===== config.mk =====
export PLATFORM = asap7
export DESIGN_NAME = nec_ir_receiver
export DESIGN_NICKNAME = d
export VERILOG_FILES = /design/src/rtl/ir_pkg.sv /design/src/rtl/ir_pulse_timer.sv /design/src/rtl/nec_ir_receiver.sv
export SDC_FILE = /design/constraint.sdc
export NUM_CORES = 1
export LEC_CHECK = 0
export BUFFER_PORTS_ARGS = -buffer_cell BUFx2_ASAP7_75t_R
export CAP_MARGIN = 20
export CORE_MARGIN = 2
export CORE_UTILIZATION = 65
export CORNER = BC
export CTS_CLUSTER_SIZE = 30
export DETAILED_ROUTE_END_ITERATION = 12
export PLACE_DENSITY = 0.95
export SETUP_SLACK_MARGIN = 50.0
export SYNTH_ARGS = -nofsm -noshare
export SYNTH_HDL_FRONTEND = slang
export SYNTH_HIERARCHICAL = 1
export SYNTH_MINIMUM_KEEP_SIZE = 0
export SYNTH_SLANG_ARGS = --single-unit

===== constraint.sdc =====
# times in ps, capacitances in fF
create_clock -name clk -period 490 [get_ports clk]
set_input_delay 24.5 -clock clk [delete_from_list [all_inputs] [get_ports clk]]
set_output_delay 24.5 -clock clk [all_outputs]
set_load 1 [all_outputs]

===== src/rtl/ir_pkg.sv =====
// Shared types and constants for the NEC IR receiver: FSM state encoding,
// inclusive pulse-width windows (in 10 us ticks), command codes and the
// command-to-drive-mode lookup.
package ir_pkg;

    typedef enum logic [2:0] {
        S_IDLE,
        S_LEAD_LOW,
        S_LEAD_HIGH,
        S_BIT_LOW,
        S_BIT_HIGH,
        S_CHECK,
        S_REPEAT_STOP
    } ir_state_t;

    // Pulse windows, inclusive, measured in ticks.
    localparam logic [10:0] LEAD_LOW_MIN  = 11'd800;
    localparam logic [10:0] LEAD_LOW_MAX  = 11'd1000;
    localparam logic [10:0] LEAD_HIGH_MIN = 11'd400;
    localparam logic [10:0] LEAD_HIGH_MAX = 11'd500;
    localparam logic [10:0] REPEAT_MIN    = 11'd180;
    localparam logic [10:0] REPEAT_MAX    = 11'd270;
    localparam logic [10:0] BIT_LOW_MIN   = 11'd40;
    localparam logic [10:0] BIT_LOW_MAX   = 11'd72;
    localparam logic [10:0] BIT0_MIN      = 11'd40;
    localparam logic [10:0] BIT0_MAX      = 11'd72;
    localparam logic [10:0] BIT1_MIN      = 11'd140;
    localparam logic [10:0] BIT1_MAX      = 11'd200;

    // Remote command codes that select a drive mode.
    localparam logic [7:0] CMD_STOP    = 8'h1C;
    localparam logic [7:0] CMD_FORWARD = 8'h18;
    localparam logic [7:0] CMD_REVERSE = 8'h52;
    localparam logic [7:0] CMD_LEFT    = 8'h08;
    localparam logic [7:0] CMD_RIGHT   = 8'h5A;
    localparam logic [7:0] CMD_FOLLOW  = 8'h45;

    typedef struct packed {
        logic       hit;
        logic [2:0] mode;
    } cmd_map_t;

    // Map a command byte to a drive mode; hit=0 means "leave mode unchanged".
    function automatic cmd_map_t cmd_to_state(input logic [7:0] cmd);
        cmd_map_t r;
        r.hit  = 1'b1;
        r.mode = 3'd0;
        case (cmd)
            CMD_STOP:    r.mode = 3'd0;
            CMD_FORWARD: r.mode = 3'd1;
            CMD_REVERSE: r.mode = 3'd2;
            CMD_LEFT:    r.mode = 3'd3;
            CMD_RIGHT:   r.mode = 3'd4;
            CMD_FOLLOW:  r.mode = 3'd5;
            default:     r.hit  = 1'b0;
        endcase
        return r;
    endfunction

    // Inclusive window test on a phase count.
    function automatic logic in_window(input logic [10:0] t,
                                       input logic [10:0] lo,
                                       input logic [10:0] hi);
        return (t >= lo) && (t <= hi);
    endfunction

endpackage


===== src/rtl/ir_pulse_timer.sv =====
// Front end of the NEC receiver: 2-FF synchronizer, edge detector, tick
// prescaler and an 11-bit saturating phase counter that restarts on every
// edge of the synchronized IR line.
module ir_pulse_timer #(
    parameter int TICK_DIV = 500
) (
    input  logic        clk,
    input  logic        resend,
    input  logic        rxd,
    output logic        rise,
    output logic        fall,
    output logic [10:0] ticks
);

    logic        sync1;
    logic        sync2;
    logic        prev;
    logic [15:0] presc;
    logic        tick;

    assign tick = (presc == 16'(TICK_DIV - 1));
    assign fall = prev & ~sync2;
    assign rise = ~prev & sync2;

    // Synchronize the idle-high IR line; reset to 1 so no edge is faked.
    always_ff @(posedge clk) begin
        if (resend) begin
            sync1 <= 1'b1;
            sync2 <= 1'b1;
            prev  <= 1'b1;
        end else begin
            sync1 <= rxd;
            sync2 <= sync1;
            prev  <= sync2;
        end
    end

    // Free-running prescaler producing one tick every TICK_DIV clocks.
    always_ff @(posedge clk) begin
        if (resend || tick) begin
            presc <= 16'd0;
        end else begin
            presc <= presc + 16'd1;
        end
    end

    // Phase length in ticks; cleared on any edge, held at 2047 when stalled.
    always_ff @(posedge clk) begin
        if (resend || rise || fall) begin
            ticks <= 11'd0;
        end else if (tick && (ticks != 11'h7FF)) begin
            ticks <= ticks + 11'd1;
        end
    end

endmodule


===== src/rtl/nec_ir_receiver.sv =====
// NEC IR frame decoder. Measures low/high phase widths of the synchronized
// IR line, shifts 32 data bits LSB-first, validates the complement bytes and
// publishes address/command, drive mode and a toggle flag. Repeat frames
// raise repeat_pulse only after a valid code has been seen.
// Build option: define NEC_STRICT_CHECK_EN to also require the address
// complement byte; otherwise the address byte is accepted unverified
// (extended-NEC remotes).
module nec_ir_receiver
    import ir_pkg::*;
#(
    parameter int TICK_DIV      = 500,
    parameter int TIMEOUT_TICKS = 1100
) (
    input  logic       clk,
    input  logic       resend,
    input  logic       IRDA_RXD,
    output logic       code_valid,
    output logic       repeat_pulse,
    output logic [7:0] ir_addr,
    output logic [7:0] ir_cmd,
    output logic [2:0] state_control,
    output logic       toggle,
    output logic       frame_error
);

    logic        rise;
    logic        fall;
    logic [10:0] ticks;

    ir_state_t   state;
    ir_state_t   state_next;
    logic [31:0] sr;
    logic [4:0]  bit_idx;
    logic        have_code;

    logic        timeout;
    logic        frame_ok;
    cmd_map_t    cmd_map;

    // Actions decoded from the current state and edge events.
    logic        abort;
    logic        accept;
    logic        rep_ok;
    logic        shift_en;
    logic        shift_bit;
    logic        clr_idx;

    ir_pulse_timer #(
        .TICK_DIV (TICK_DIV)
    ) u_timer (
        .clk    (clk),
        .resend (resend),
        .rxd    (IRDA_RXD),
        .rise   (rise),
        .fall   (fall),
        .ticks  (ticks)
    );

    assign timeout = (state != S_IDLE) && (ticks >= 11'(TIMEOUT_TICKS));
    assign cmd_map = cmd_to_state(sr[23:16]);

`ifdef NEC_STRICT_CHECK_EN
    assign frame_ok = (sr[31:24] == ~sr[23:16]) && (sr[15:8] == ~sr[7:0]);
`else
    // Address complement byte is intentionally ignored in this build.
    logic sr_unused;
    assign sr_unused = ^sr[15:8];
    assign frame_ok  = (sr[31:24] == ~sr[23:16]);
`endif

    // FSM state register.
    always_ff @(posedge clk) begin
        if (resend) begin
            state <= S_IDLE;
        end else begin
            state <= state_next;
        end
    end

    // Next-state logic: advance on the edge that ends each measured phase.
    always_comb begin
        state_next = state;
        case (state)
            S_IDLE: begin
                if (fall) state_next = S_LEAD_LOW;
            end
            S_LEAD_LOW: begin
                if (timeout) state_next = S_IDLE;
                else if (rise)
                    state_next = in_window(ticks, LEAD_LOW_MIN, LEAD_LOW_MAX) ? S_LEAD_HIGH : S_IDLE;
            end
            S_LEAD_HIGH: begin
                if (timeout) state_next = S_IDLE;
                else if (fall) begin
                    if (in_window(ticks, LEAD_HIGH_MIN, LEAD_HIGH_MAX))   state_next = S_BIT_LOW;
                    else if (in_window(ticks, REPEAT_MIN, REPEAT_MAX))    state_next = S_REPEAT_STOP;
                    else                                                  state_next = S_IDLE;
                end
            end
            S_BIT_LOW: begin
                if (timeout) state_next = S_IDLE;
                else if (rise)
                    state_next = in_window(ticks, BIT_LOW_MIN, BIT_LOW_MAX) ? S_BIT_HIGH : S_IDLE;
            end
            S_BIT_HIGH: begin
                if (timeout) state_next = S_IDLE;
                else if (fall) begin
                    if (in_window(ticks, BIT0_MIN, BIT0_MAX) || in_window(ticks, BIT1_MIN, BIT1_MAX))
                        state_next = (bit_idx == 5'd31) ? S_CHECK : S_BIT_LOW;
                    else
                        state_next = S_IDLE;
                end
            end
            S_CHECK: begin
                state_next = S_IDLE;
            end
            S_REPEAT_STOP: begin
                if (timeout || rise) state_next = S_IDLE;
            end
            default: state_next = S_IDLE;
        endcase
    end

    // Action decode: aborts, bit shifts, frame acceptance and repeat hits.
    always_comb begin
        abort     = 1'b0;
        accept    = 1'b0;
        rep_ok    = 1'b0;
        shift_en  = 1'b0;
        shift_bit = 1'b0;
        clr_idx   = 1'b0;
        case (state)
            S_LEAD_LOW: begin
                if (timeout) abort = 1'b1;
                else if (rise && !in_window(ticks, LEAD_LOW_MIN, LEAD_LOW_MAX)) abort = 1'b1;
            end
            S_LEAD_HIGH: begin
                if (timeout) abort = 1'b1;
                else if (fall) begin
                    if (in_window(ticks, LEAD_HIGH_MIN, LEAD_HIGH_MAX)) clr_idx = 1'b1;
                    else if (!in_window(ticks, REPEAT_MIN, REPEAT_MAX)) abort = 1'b1;
                end
            end
            S_BIT_LOW: begin
                if (timeout) abort = 1'b1;
                else if (rise && !in_window(ticks, BIT_LOW_MIN, BIT_LOW_MAX)) abort = 1'b1;
            end
            S_BIT_HIGH: begin
                if (timeout) abort = 1'b1;
                else if (fall) begin
                    if (in_window(ticks, BIT0_MIN, BIT0_MAX)) begin
                        shift_en = 1'b1;
                    end else if (in_window(ticks, BIT1_MIN, BIT1_MAX)) begin
                        shift_en  = 1'b1;
                        shift_bit = 1'b1;
                    end else begin
                        abort = 1'b1;
                    end
                end
            end
            S_CHECK: begin
                if (frame_ok) accept = 1'b1;
                else          abort  = 1'b1;
            end
            S_REPEAT_STOP: begin
                if (timeout) abort = 1'b1;
                else if (rise && have_code && in_window(ticks, BIT_LOW_MIN, BIT_LOW_MAX)) rep_ok = 1'b1;
            end
            default: ;
        endcase
    end

    // Data shift register and bit index; bits arrive LSB-first.
    always_ff @(posedge clk) begin
        if (resend) begin
            sr      <= 32'd0;
            bit_idx <= 5'd0;
        end else begin
            if (clr_idx) begin
                bit_idx <= 5'd0;
            end else if (shift_en) begin
                sr      <= {shift_bit, sr[31:1]};
                bit_idx <= bit_idx + 5'd1;
            end
        end
    end

    // Registered outputs: pulses and the data they qualify update together.
    always_ff @(posedge clk) begin
        if (resend) begin
            code_valid    <= 1'b0;
            repeat_pulse  <= 1'b0;
            frame_error   <= 1'b0;
            ir_addr       <= 8'd0;
            ir_cmd        <= 8'd0;
            state_control <= 3'd0;
            toggle        <= 1'b0;
            have_code     <= 1'b0;
        end else begin
            code_valid   <= accept;
            repeat_pulse <= rep_ok;
            frame_error  <= abort;
            if (accept) begin
                ir_addr   <= sr[7:0];
                ir_cmd    <= sr[23:16];
                toggle    <= ~toggle;
                have_code <= 1'b1;
                if (cmd_map.hit) state_control <= cmd_map.mode;
            end
            if (abort) have_code <= 1'b0;
        end
    end

endmodule


* Word-level counts from Yosys, hierarchy flattened *
Index checks and enable logic that the tools add are counted.

storage, ports and cells
  logic and storage cells = 137
  output and inout port bits = 23
  register bits after elaboration = 94

operators by class
  equal/unequal tests = 22
  add/sub/neg operators = 3
  reductions and logical operators = 27
  bitwise operators = 8
  $lt $le $gt $ge = 11
  muxes and demuxes = 50

operators by type and width
  cell                                                                                 count
  3-bit 2-to-1 mux                                                                     15
  1-bit 2-to-1 mux                                                                     31
  8-bit by 7-bit equality test with 1-bit output (second input constant)               3
  11-bit by 8-bit >= comparator with 1-bit output (second input constant)              2
  11-bit by 9-bit less-or-equal comparator with 1-bit output (second input constant)   2
  3-bit case mux with 6 select lines                                                   1
  16-bit by 1-bit adder with 16-bit output (second input constant)                     1
  16-bit by 9-bit equality test with 1-bit output (second input constant)              1
  8-bit by 5-bit equality test with 1-bit output (second input constant)               2
  3-bit case mux with 5 select lines                                                   1
  11-bit by 1-bit adder with 11-bit output (second input constant)                     1
  11-bit by 10-bit >= comparator with 1-bit output (second input constant)             1
  11-bit >= comparator (second input constant)                                         1
  11-bit by 6-bit >= comparator with 1-bit output (second input constant)              1
  11-bit by 9-bit >= comparator with 1-bit output (second input constant)              1
  11-bit by 10-bit less-or-equal comparator with 1-bit output (second input constant)  1
  11-bit by 7-bit less-or-equal comparator with 1-bit output (second input constant)   1
  11-bit by 8-bit less-or-equal comparator with 1-bit output (second input constant)   1
  1-bit logical AND                                                                    11
  11-bit inequality test (second input constant)                                       1
  3-bit equality test (second input constant)                                          3
  8-bit by 4-bit equality test with 1-bit output (second input constant)               1
  8-bit equality test                                                                  1
  8-bit inverter                                                                       1
  other kinds (21)                                                                     36

* Depth between registers and ports, before layout *
Gate-level depths: netlist of run 1.

  word-level depth = 8
  gate-level depth with buffers = 9
  mapped depth without buffers = 8

* By module *
Netlist of run 1, hierarchy kept.

by module, submodules not included
  module           cells an instance  area an instance (um^2)  times used
  nec_ir_receiver  372                47.662                   1
  ir_pulse_timer   157                20.295                   1

* Worst setup path after synthesis of run 1 *
OpenSTA, ideal clock, no wires.

  kind = reg2reg
  start = reg u_timer.ticks[6]
  end = reg bit_idx[3]
  data required time = 474.8 ps
  path buffers = 2
  slack = 256.5 ps
  cell stages (with the launch flop) = 9
  data arrival time = 218.3 ps
  cells stage by stage = DFFHQNx1 INVx1 BUFx6f OAI21x1 OA211x2 OA211x2 NAND2x2 BUFx2 OA211x2

between the ends
  word-level cells in the longest chain between the ends = 7
  elaborated cells on any way between the ends = 21
  those cells by class = 7 x order compare; 9 x mux; 5 x reduce/logical

RTL lines
  what                                                                     line                                            text
  from (decl)                                                              ir_pulse_timer.sv:12                            output logic [10:0] ticks
  from (signal assigned)                                                   ir_pulse_timer.sv:52                            ticks <= ticks + 11'd1;
  11-bit by 8-bit >= comparator with 1-bit output (tied with other cells)  ir_pkg.sv:64                                    return (t >= lo) && (t <= hi);
  1-bit logical AND                                                        ir_pkg.sv:64
  1-bit 2-to-1 mux (on tied branches)                                      nec_ir_receiver.sv:153, nec_ir_receiver.sv:140
  1-bit 2-to-1 mux (on tied branches)                                      nec_ir_receiver.sv:151, nec_ir_receiver.sv:139
  1-bit 2-to-1 mux (on tied branches)                                      nec_ir_receiver.sv:150, nec_ir_receiver.sv:138
  1-bit 2-to-1 mux (on tied branches)                                      nec_ir_receiver.sv:149, nec_ir_receiver.sv:132
  1-bit 2-to-1 mux / 2-bit OR reduction (equally long branches)            n/a
  to (signal assigned)                                                     nec_ir_receiver.sv:183                          bit_idx <= bit_idx + 5'd1;
  to (decl)                                                                nec_ir_receiver.sv:33                           logic [4:0] bit_idx;

Parallel ways exist; a longest one is shown, timed or not.
A chain may end at the register's enable or synchronous reset.

* Worst setup path in the final report of run 1 *
  start = reg u_timer.ticks[6]
  end = reg bit_idx[2]

Same word-level chain as after synthesis.

==> results of run 1 <==
[layer usage]
| metal | vias to the layer above | wire (um) | track usage [%] |
|---|---|---|---|
| M7 | - | 0 | 0 |
| M6 | 0 | 0 | 0 |
| M5 | 0 | 18 | 1.95 |
| M4 | 18 | 94 | 1.37 |
| M3 | 270 | 560 | 14.1 |
| M2 | 2451 | 430 | 15.6 |
| M1 | 1833 | - | - |
[Yosys cell counts, types with 3 or more instances]
library cell	n	area share [%]
AOI21x1	9	1.5
BUFx3	8	1.0
OR4x1	9	1.4
INVx1	73	4.7
AND4x1	24	3.6
DFFHQNx1	94	40
OA211x2	62	11
OR3x1	15	1.9
OAI21x1	7	1.2
AO21x1	17	2.2
OA21x2	6	0.90
OR2x2	7	0.90
NOR2x1	16	2.1
NAND2x1	71	9.1
BUFx2	15	1.6
AND2x2	19	2.4
AND3x1	28	3.6
AND5x1	5	0.86
BUFx4f	3	0.51
OR5x1	3	0.51
XNOR2x2	5	1.2
XOR2x2	11	2.6
[power by group]
group	total (W)	internal (W)	switching [W]	leakage [nW]
clock network	0.000143	0.0000493	0.0000939	0.893
registers	0.000290	0.000289	0.00000178	15.4
logic	0.0000113	0.00000423	0.00000702	31.6
total	0.000445	0.000342	0.000103	47.9
[worst paths after layout]
check / end / cells past startpoint / slack [ps] / start
min reg2reg: u_timer/sync2 / 1 / 30 / u_timer/sync1
max reg2reg: bit_idx[2] / 7 / 199 / u_timer/ticks[6]
max: bit_idx[2] / 7 / 199 / u_timer/ticks[6]
min: state_control[1] / 3 / 5 / resend
[through the flow]
step	instance area [um2]	setup WS [ps]	total power, W	std cells
6_report	71.2	199	0.000445	617
3_3_place_gp	69.5	208	0.000312	600
3_5_place_dp	69.5	202	0.000313	600
2_1_floorplan	68.0	257	0.000312	529
4_1_cts	71.2	202	0.000446	617
5_1_grt	71.2	190	0.000455	617
[worst register-to-register path, stage delays in order, from the launching register on]
cell and delay [ps]:
DFFHQNx1 47, INVx1 36, OAI21x1 15, OA211x2 37, OA211x2 63, NAND2x1 39
XOR2x2 32, AND2x2 14
[cell usage in the layout, fill, tap and decap left out, drive strengths merged]
cell,instances
OR5,4
AOI22,1
BUF,40
OAI21,7
OA211,62
AND2,20
AO211,1
AOI21,9
OR3,16
XOR2,11
AND3,29
AO31,1
DFFHQN,94
AO32,2
AND5,5
AO21,17
OR2,8
NAND2,72
CKINVDC,1
NOR3,2
INV,74
OA21,6
AOI211,2
NAND3,2
AND4,24
XNOR2,6
AOI221,1
OR4,9
OA31,1
NOR2,16
[cell families after synthesis]
kind of cell / count (synthesis) / share of synthesized area (%)
xor gates and xnor gates: 17 / 4.03
and+or+nand+nor: 207 / 28.5
DFF: 94 / 40.3
buffers and inverters: 101 / 8.28
AOI/OAI and AO/OA: 110 / 18.9
[flip-flops by register name (all words and copies together), names as in the netlist, 3 cells and up]
register / cells
state_control: 3
bit_idx: 5
state: 3
u_timer/ticks: 11
u_timer/presc: 16
sr: 32
ir_addr: 8
ir_cmd: 8
[final cells by class]
cell class	count	area [um2]	share of cell area [%]
multi-input cells	334	34.9	49.0
clock buffers	12	1.08	1.52
flip-flops and latches	94	27.4	38.5
repair buffers	28	2.04	2.87
clock inverters	2	0.394	0.553
inverters	73	3.19	4.48
well taps	74	2.16	3.03
[what timing repair did]
| item | CTS | global route |
|---|---|---|
| hold endpoints to repair | 5 | 0 |
| setup buffers | 0 | 0 |
| hold buffers | 3 | 0 |
==> flow_metrics.tcl, run 1 <==
set metrics [dict create \
    layout_min_cycle_time_ps 291 \
    grtUsageTotal_pct 6.82 \
    async_flop_share_pct 0 \
    fin_worst_skew_ps 4.71 \
    drt-initial-drc-count 154 \
    path_common_cell "OA211x2" \
    fin_hold_ws_ps 5.35 \
    cts_tree "done" \
    ir_drop_v 0.00260 \
    synth.net_count 532 \
    start_util_pct 67.0 \
    layout.nets 543 \
    viasPerCell 7.41 \
    root_buffer "BUFx2" \
    grt_max_degree 56 \
    power_density_nw_per_um2 6250 \
    grt_overflow 0 \
    cts-buffers-inserted 9 \
    timing.final.crit_share_pct 59.3 \
    cpLargestDelayFamily "compound AO/OA/AOI/OAI gates" \
    crit_buf_inv 1 \
    cts.clk_slew.worst_paths_ps 31 \
    max_freq_mhz 3440 \
    crit_arrival_ps 331 \
    rows 37 \
    io_buffers 25 \
    outcome "finished, final reports clean" \
    die-area_um2 202 \
    synth_ff_type "DFFHQNx1" \
    cts_sinks 94 \
    die_h_um 14.2 \
    h-tree-depth 3 \
    start_kind "register" \
    grt_pass1_vias 4117 \
    firstDrtPassIters 6 \
    place.gp.congestion 0.560 \
    ant_nets 0 \
    netlist_area_um2 68.0 \
    grt_first_pass_wirelength_um 1850 \
    drv_slew 0 \
    dp_hpwl_um 791 \
    crit_fanout 23 \
    routed_wl_um 1100 \
    ys_warn_count 33 \
    syn_area_per_cell_um2 0.128 \
    cts_max_path_buffers 2 \
    hold_viol 0 \
    worst_pin_slew_ps 217 \
    drc_errors 0 \
    vias 4572 \
    endpoint_kind "register" \
    setup_tns_ps 0 \
    syn_inst 529 \
    ctsResizeCount 0 \
    cp_slowest_stage_delay_ps 63 \
    critical_path_class "reg -> reg" \
    ys_seq_area_share_pct 40.3 \
    wl_per_cell_um 1.79 \
    fin_util_pct 70.2 \
    cp_cell_sequence "INVx1 > OAI21x1 > OA211x2 > OA211x2 > NAND2x1 > XOR2x2 > AND2x2" \
    cap_violations 0 \
    n_antenna_cell 0 \
    p_leak_nw 47.9 \
    drive_above_1_share_pct 29.7 \
    core_area_um2 101 \
    fill_cells 476 \
    die_w_um 14.2 \
    io_pins 26 \
    ys_types 39 \
    hold_class "in -> reg" \
    required_ps 531 \
    rsz0062_at_grt "no" \
    setup_viol 0 \
    clock_latency_ps 49 \
    slowest_stage "OA211x2" \
    ys_seq_elements 94 \
    area_delta_synth_final_pct 4.76 \
    relSlewSlack_pct 32.2 \
]
(Power assumes the default switching activity.)
==> run 2, diff against run 1 <==
Settings changed: CORE_UTILIZATION 65 to 61, PLACE_DENSITY 0.95 to 0.91.
Clock period 490 ps to 290 ps, I/O delays scaled along.
==> flow_metrics.tcl, run 2 (synthesized netlist as in run 1, its figures left out) <==
set metrics [dict create \
    ir_drop_v 0.00603 \
    start_kind "register" \
    core_area_um2 107 \
    p_leak_nw 52.2 \
    r2r-start "u_timer/ticks[4]" \
    cts_tree "done" \
    place.gp.congestion 0.564 \
    ant_nets 0 \
    swShare_pct 25.0 \
    cap_violations 0 \
    relSlewSlack_pct 71.6 \
    outcome "finished, final reports clean" \
    cts.clk_slew.worst_paths_ps 39 \
    grt_overflow 0 \
    r2r_end "sr[0]" \
    fin_worst_skew_ps 6.94 \
    vias 4706 \
    root_buffer "BUFx2" \
    fin_hold_ws_ps 7.47 \
    drt-initial-drc-count 160 \
    max_freq_mhz 4270 \
    wl_per_cell_um 1.78 \
    h-tree-depth 3 \
    largest_reg_flops 32 \
    critical_path_class "reg -> reg" \
    viasPerCell 7.28 \
    clock_latency_ps 53 \
    clockPowerShare_pct 39.1 \
    drc_errors 0 \
    drive_above_1_share_pct 34.6 \
    timing.final.ws_setup_ps 55.8 \
    p_comb_share_pct 2.5 \
    drv_slew 0 \
    rr_worst_depth 8 \
    rows 38 \
    timing.final.crit_share_pct 80.7 \
    cts_sinks 94 \
    rsz0062_at_grt "no" \
    start_util_pct 63.2 \
    crit_fanout 9 \
    routed_wl_um 1150 \
    layout_common_cells "DFFHQNx1, NAND2x1, INVx1" \
    die_h_um 14.6 \
    hold_viol 0 \
    endpoint "sr[0]" \
    fill_cells 472 \
    io_pins 26 \
    die_w_um 14.6 \
    die-area_um2 212 \
    setup_tns_ps 0 \
    area_delta_synth_final_pct 9.66 \
    setup_viol 0 \
    hold_class "in -> reg" \
    layout_min_cycle_time_ps 234 \
    worst_pin_slew_ps 90.9 \
    firstDrtPassIters 4 \
    setup.worst_path.start "u_timer/ticks[4]" \
    grt_first_pass_wirelength_um 1870 \
    n_antenna_cell 0 \
    final_common_cell "DFFHQNx1" \
    p_int_w 0.000630 \
    grt_pass1_vias 4153 \
    grtUsageTotal_pct 6.41 \
    reg_top3 "sr: 32 flops, u_timer/presc: 16 flops, u_timer/ticks: 11 flops" \
    p_total_w 0.000840 \
    power_density_nw_per_um2 11300 \
    p_seq_share_pct 58.5 \
    r2r_setup_slack_ps 56 \
    grt_max_degree 35 \
    cts-buffers-inserted 9 \
    dp_hpwl_um 788 \
    largest-register "sr" \
    layout.nets 568 \
    endpoint_kind "register" \
    io_buffers 25 \
    switchingPower_w 0.000210 \
    crit_arrival_ps 285 \
    preCtsSetupSlack_ps 38.2 \
    cts_max_path_buffers 2 \
    required_ps 340 \
]
## run 2: cell count changes in the layout (fill, tap and decap cells not counted), moves of 2 or more
cell	previous run	this run
BUFx3	0	20
INVx1	73	65
INVx2	0	7
BUFx2	38	40
BUFx6f	0	2
## run 2: cell type report
class                   instances  area [um2]  share of cell area, %
well taps                      76        2.22                   2.97
flip-flops and latches         94        27.4                   36.8
clock inverters                 5        1.01                   1.35
repair buffers                 53        4.30                   5.77
clock buffers                  11        1.33                   1.78
multi-input cells             334        34.9                   46.9
inverters                      73        3.32                   4.46
## run 2: per-stage QoR
step                cells  instance area [um2]  utilization [%]
global route          646                 74.5             69.3
CTS                   633                 73.3             68.2
floorplan             529                 68.0                -
detailed placement    609                 70.3             65.4
global placement      609                 70.3             65.4
finish                646                 74.5             69.3
## run 2: power by group through the flow
stage,Combinational (W),Clock (W),Sequential [W]
finish,0.0000206,0.000328,0.000491
global route,0.0000217,0.000343,0.000492
CTS,0.0000203,0.000330,0.000491
detailed placement,0.0000185,0,0.000510
global placement,0.0000182,0,0.000510
floorplan,0.0000174,0,0.000510
## run 2: worst min path at each step
stage	startpoint	end	slack [ps]	cells after the start
after floorplan	IRDA_RXD	u_timer/sync1	19	1
after global placement	IRDA_RXD	u_timer/sync1	31	2
after detailed placement	IRDA_RXD	u_timer/sync1	31	2
after CTS	resend	u_timer/presc[14]	6	5
after global routing	IRDA_RXD	u_timer/sync1	5	5
final	resend	u_timer/presc[14]	7	5
## run 2: repair_timing
action,4_1_cts,5_1_grt
pin swaps,0,2
setup buffers,2,13
setup endpoints to repair,35,31
endpoints found under the hold margin,11,0
cloned,0,0
resized for setup,4,6
hold buffers,6,0
## run 2: layer usage
metal	wire, um	vias to the layer above	global-route usage (%)
M7	0	-	0
M2	444	2543	14.4
M4	95	21	1.54
M3	592	257	13.3
M5	17	0	1.71
M1	-	1885	-
M6	0	0	0
## run 2: worst max-delay path: stages, from the launching register on
cell,delay [ps]
DFFHQNx2,53
INVx2,19
OAI21x1,9
OA211x2,34
OA211x2,38
NAND2x2,21
BUFx3,23
NAND2x1,7
OA211x2,25
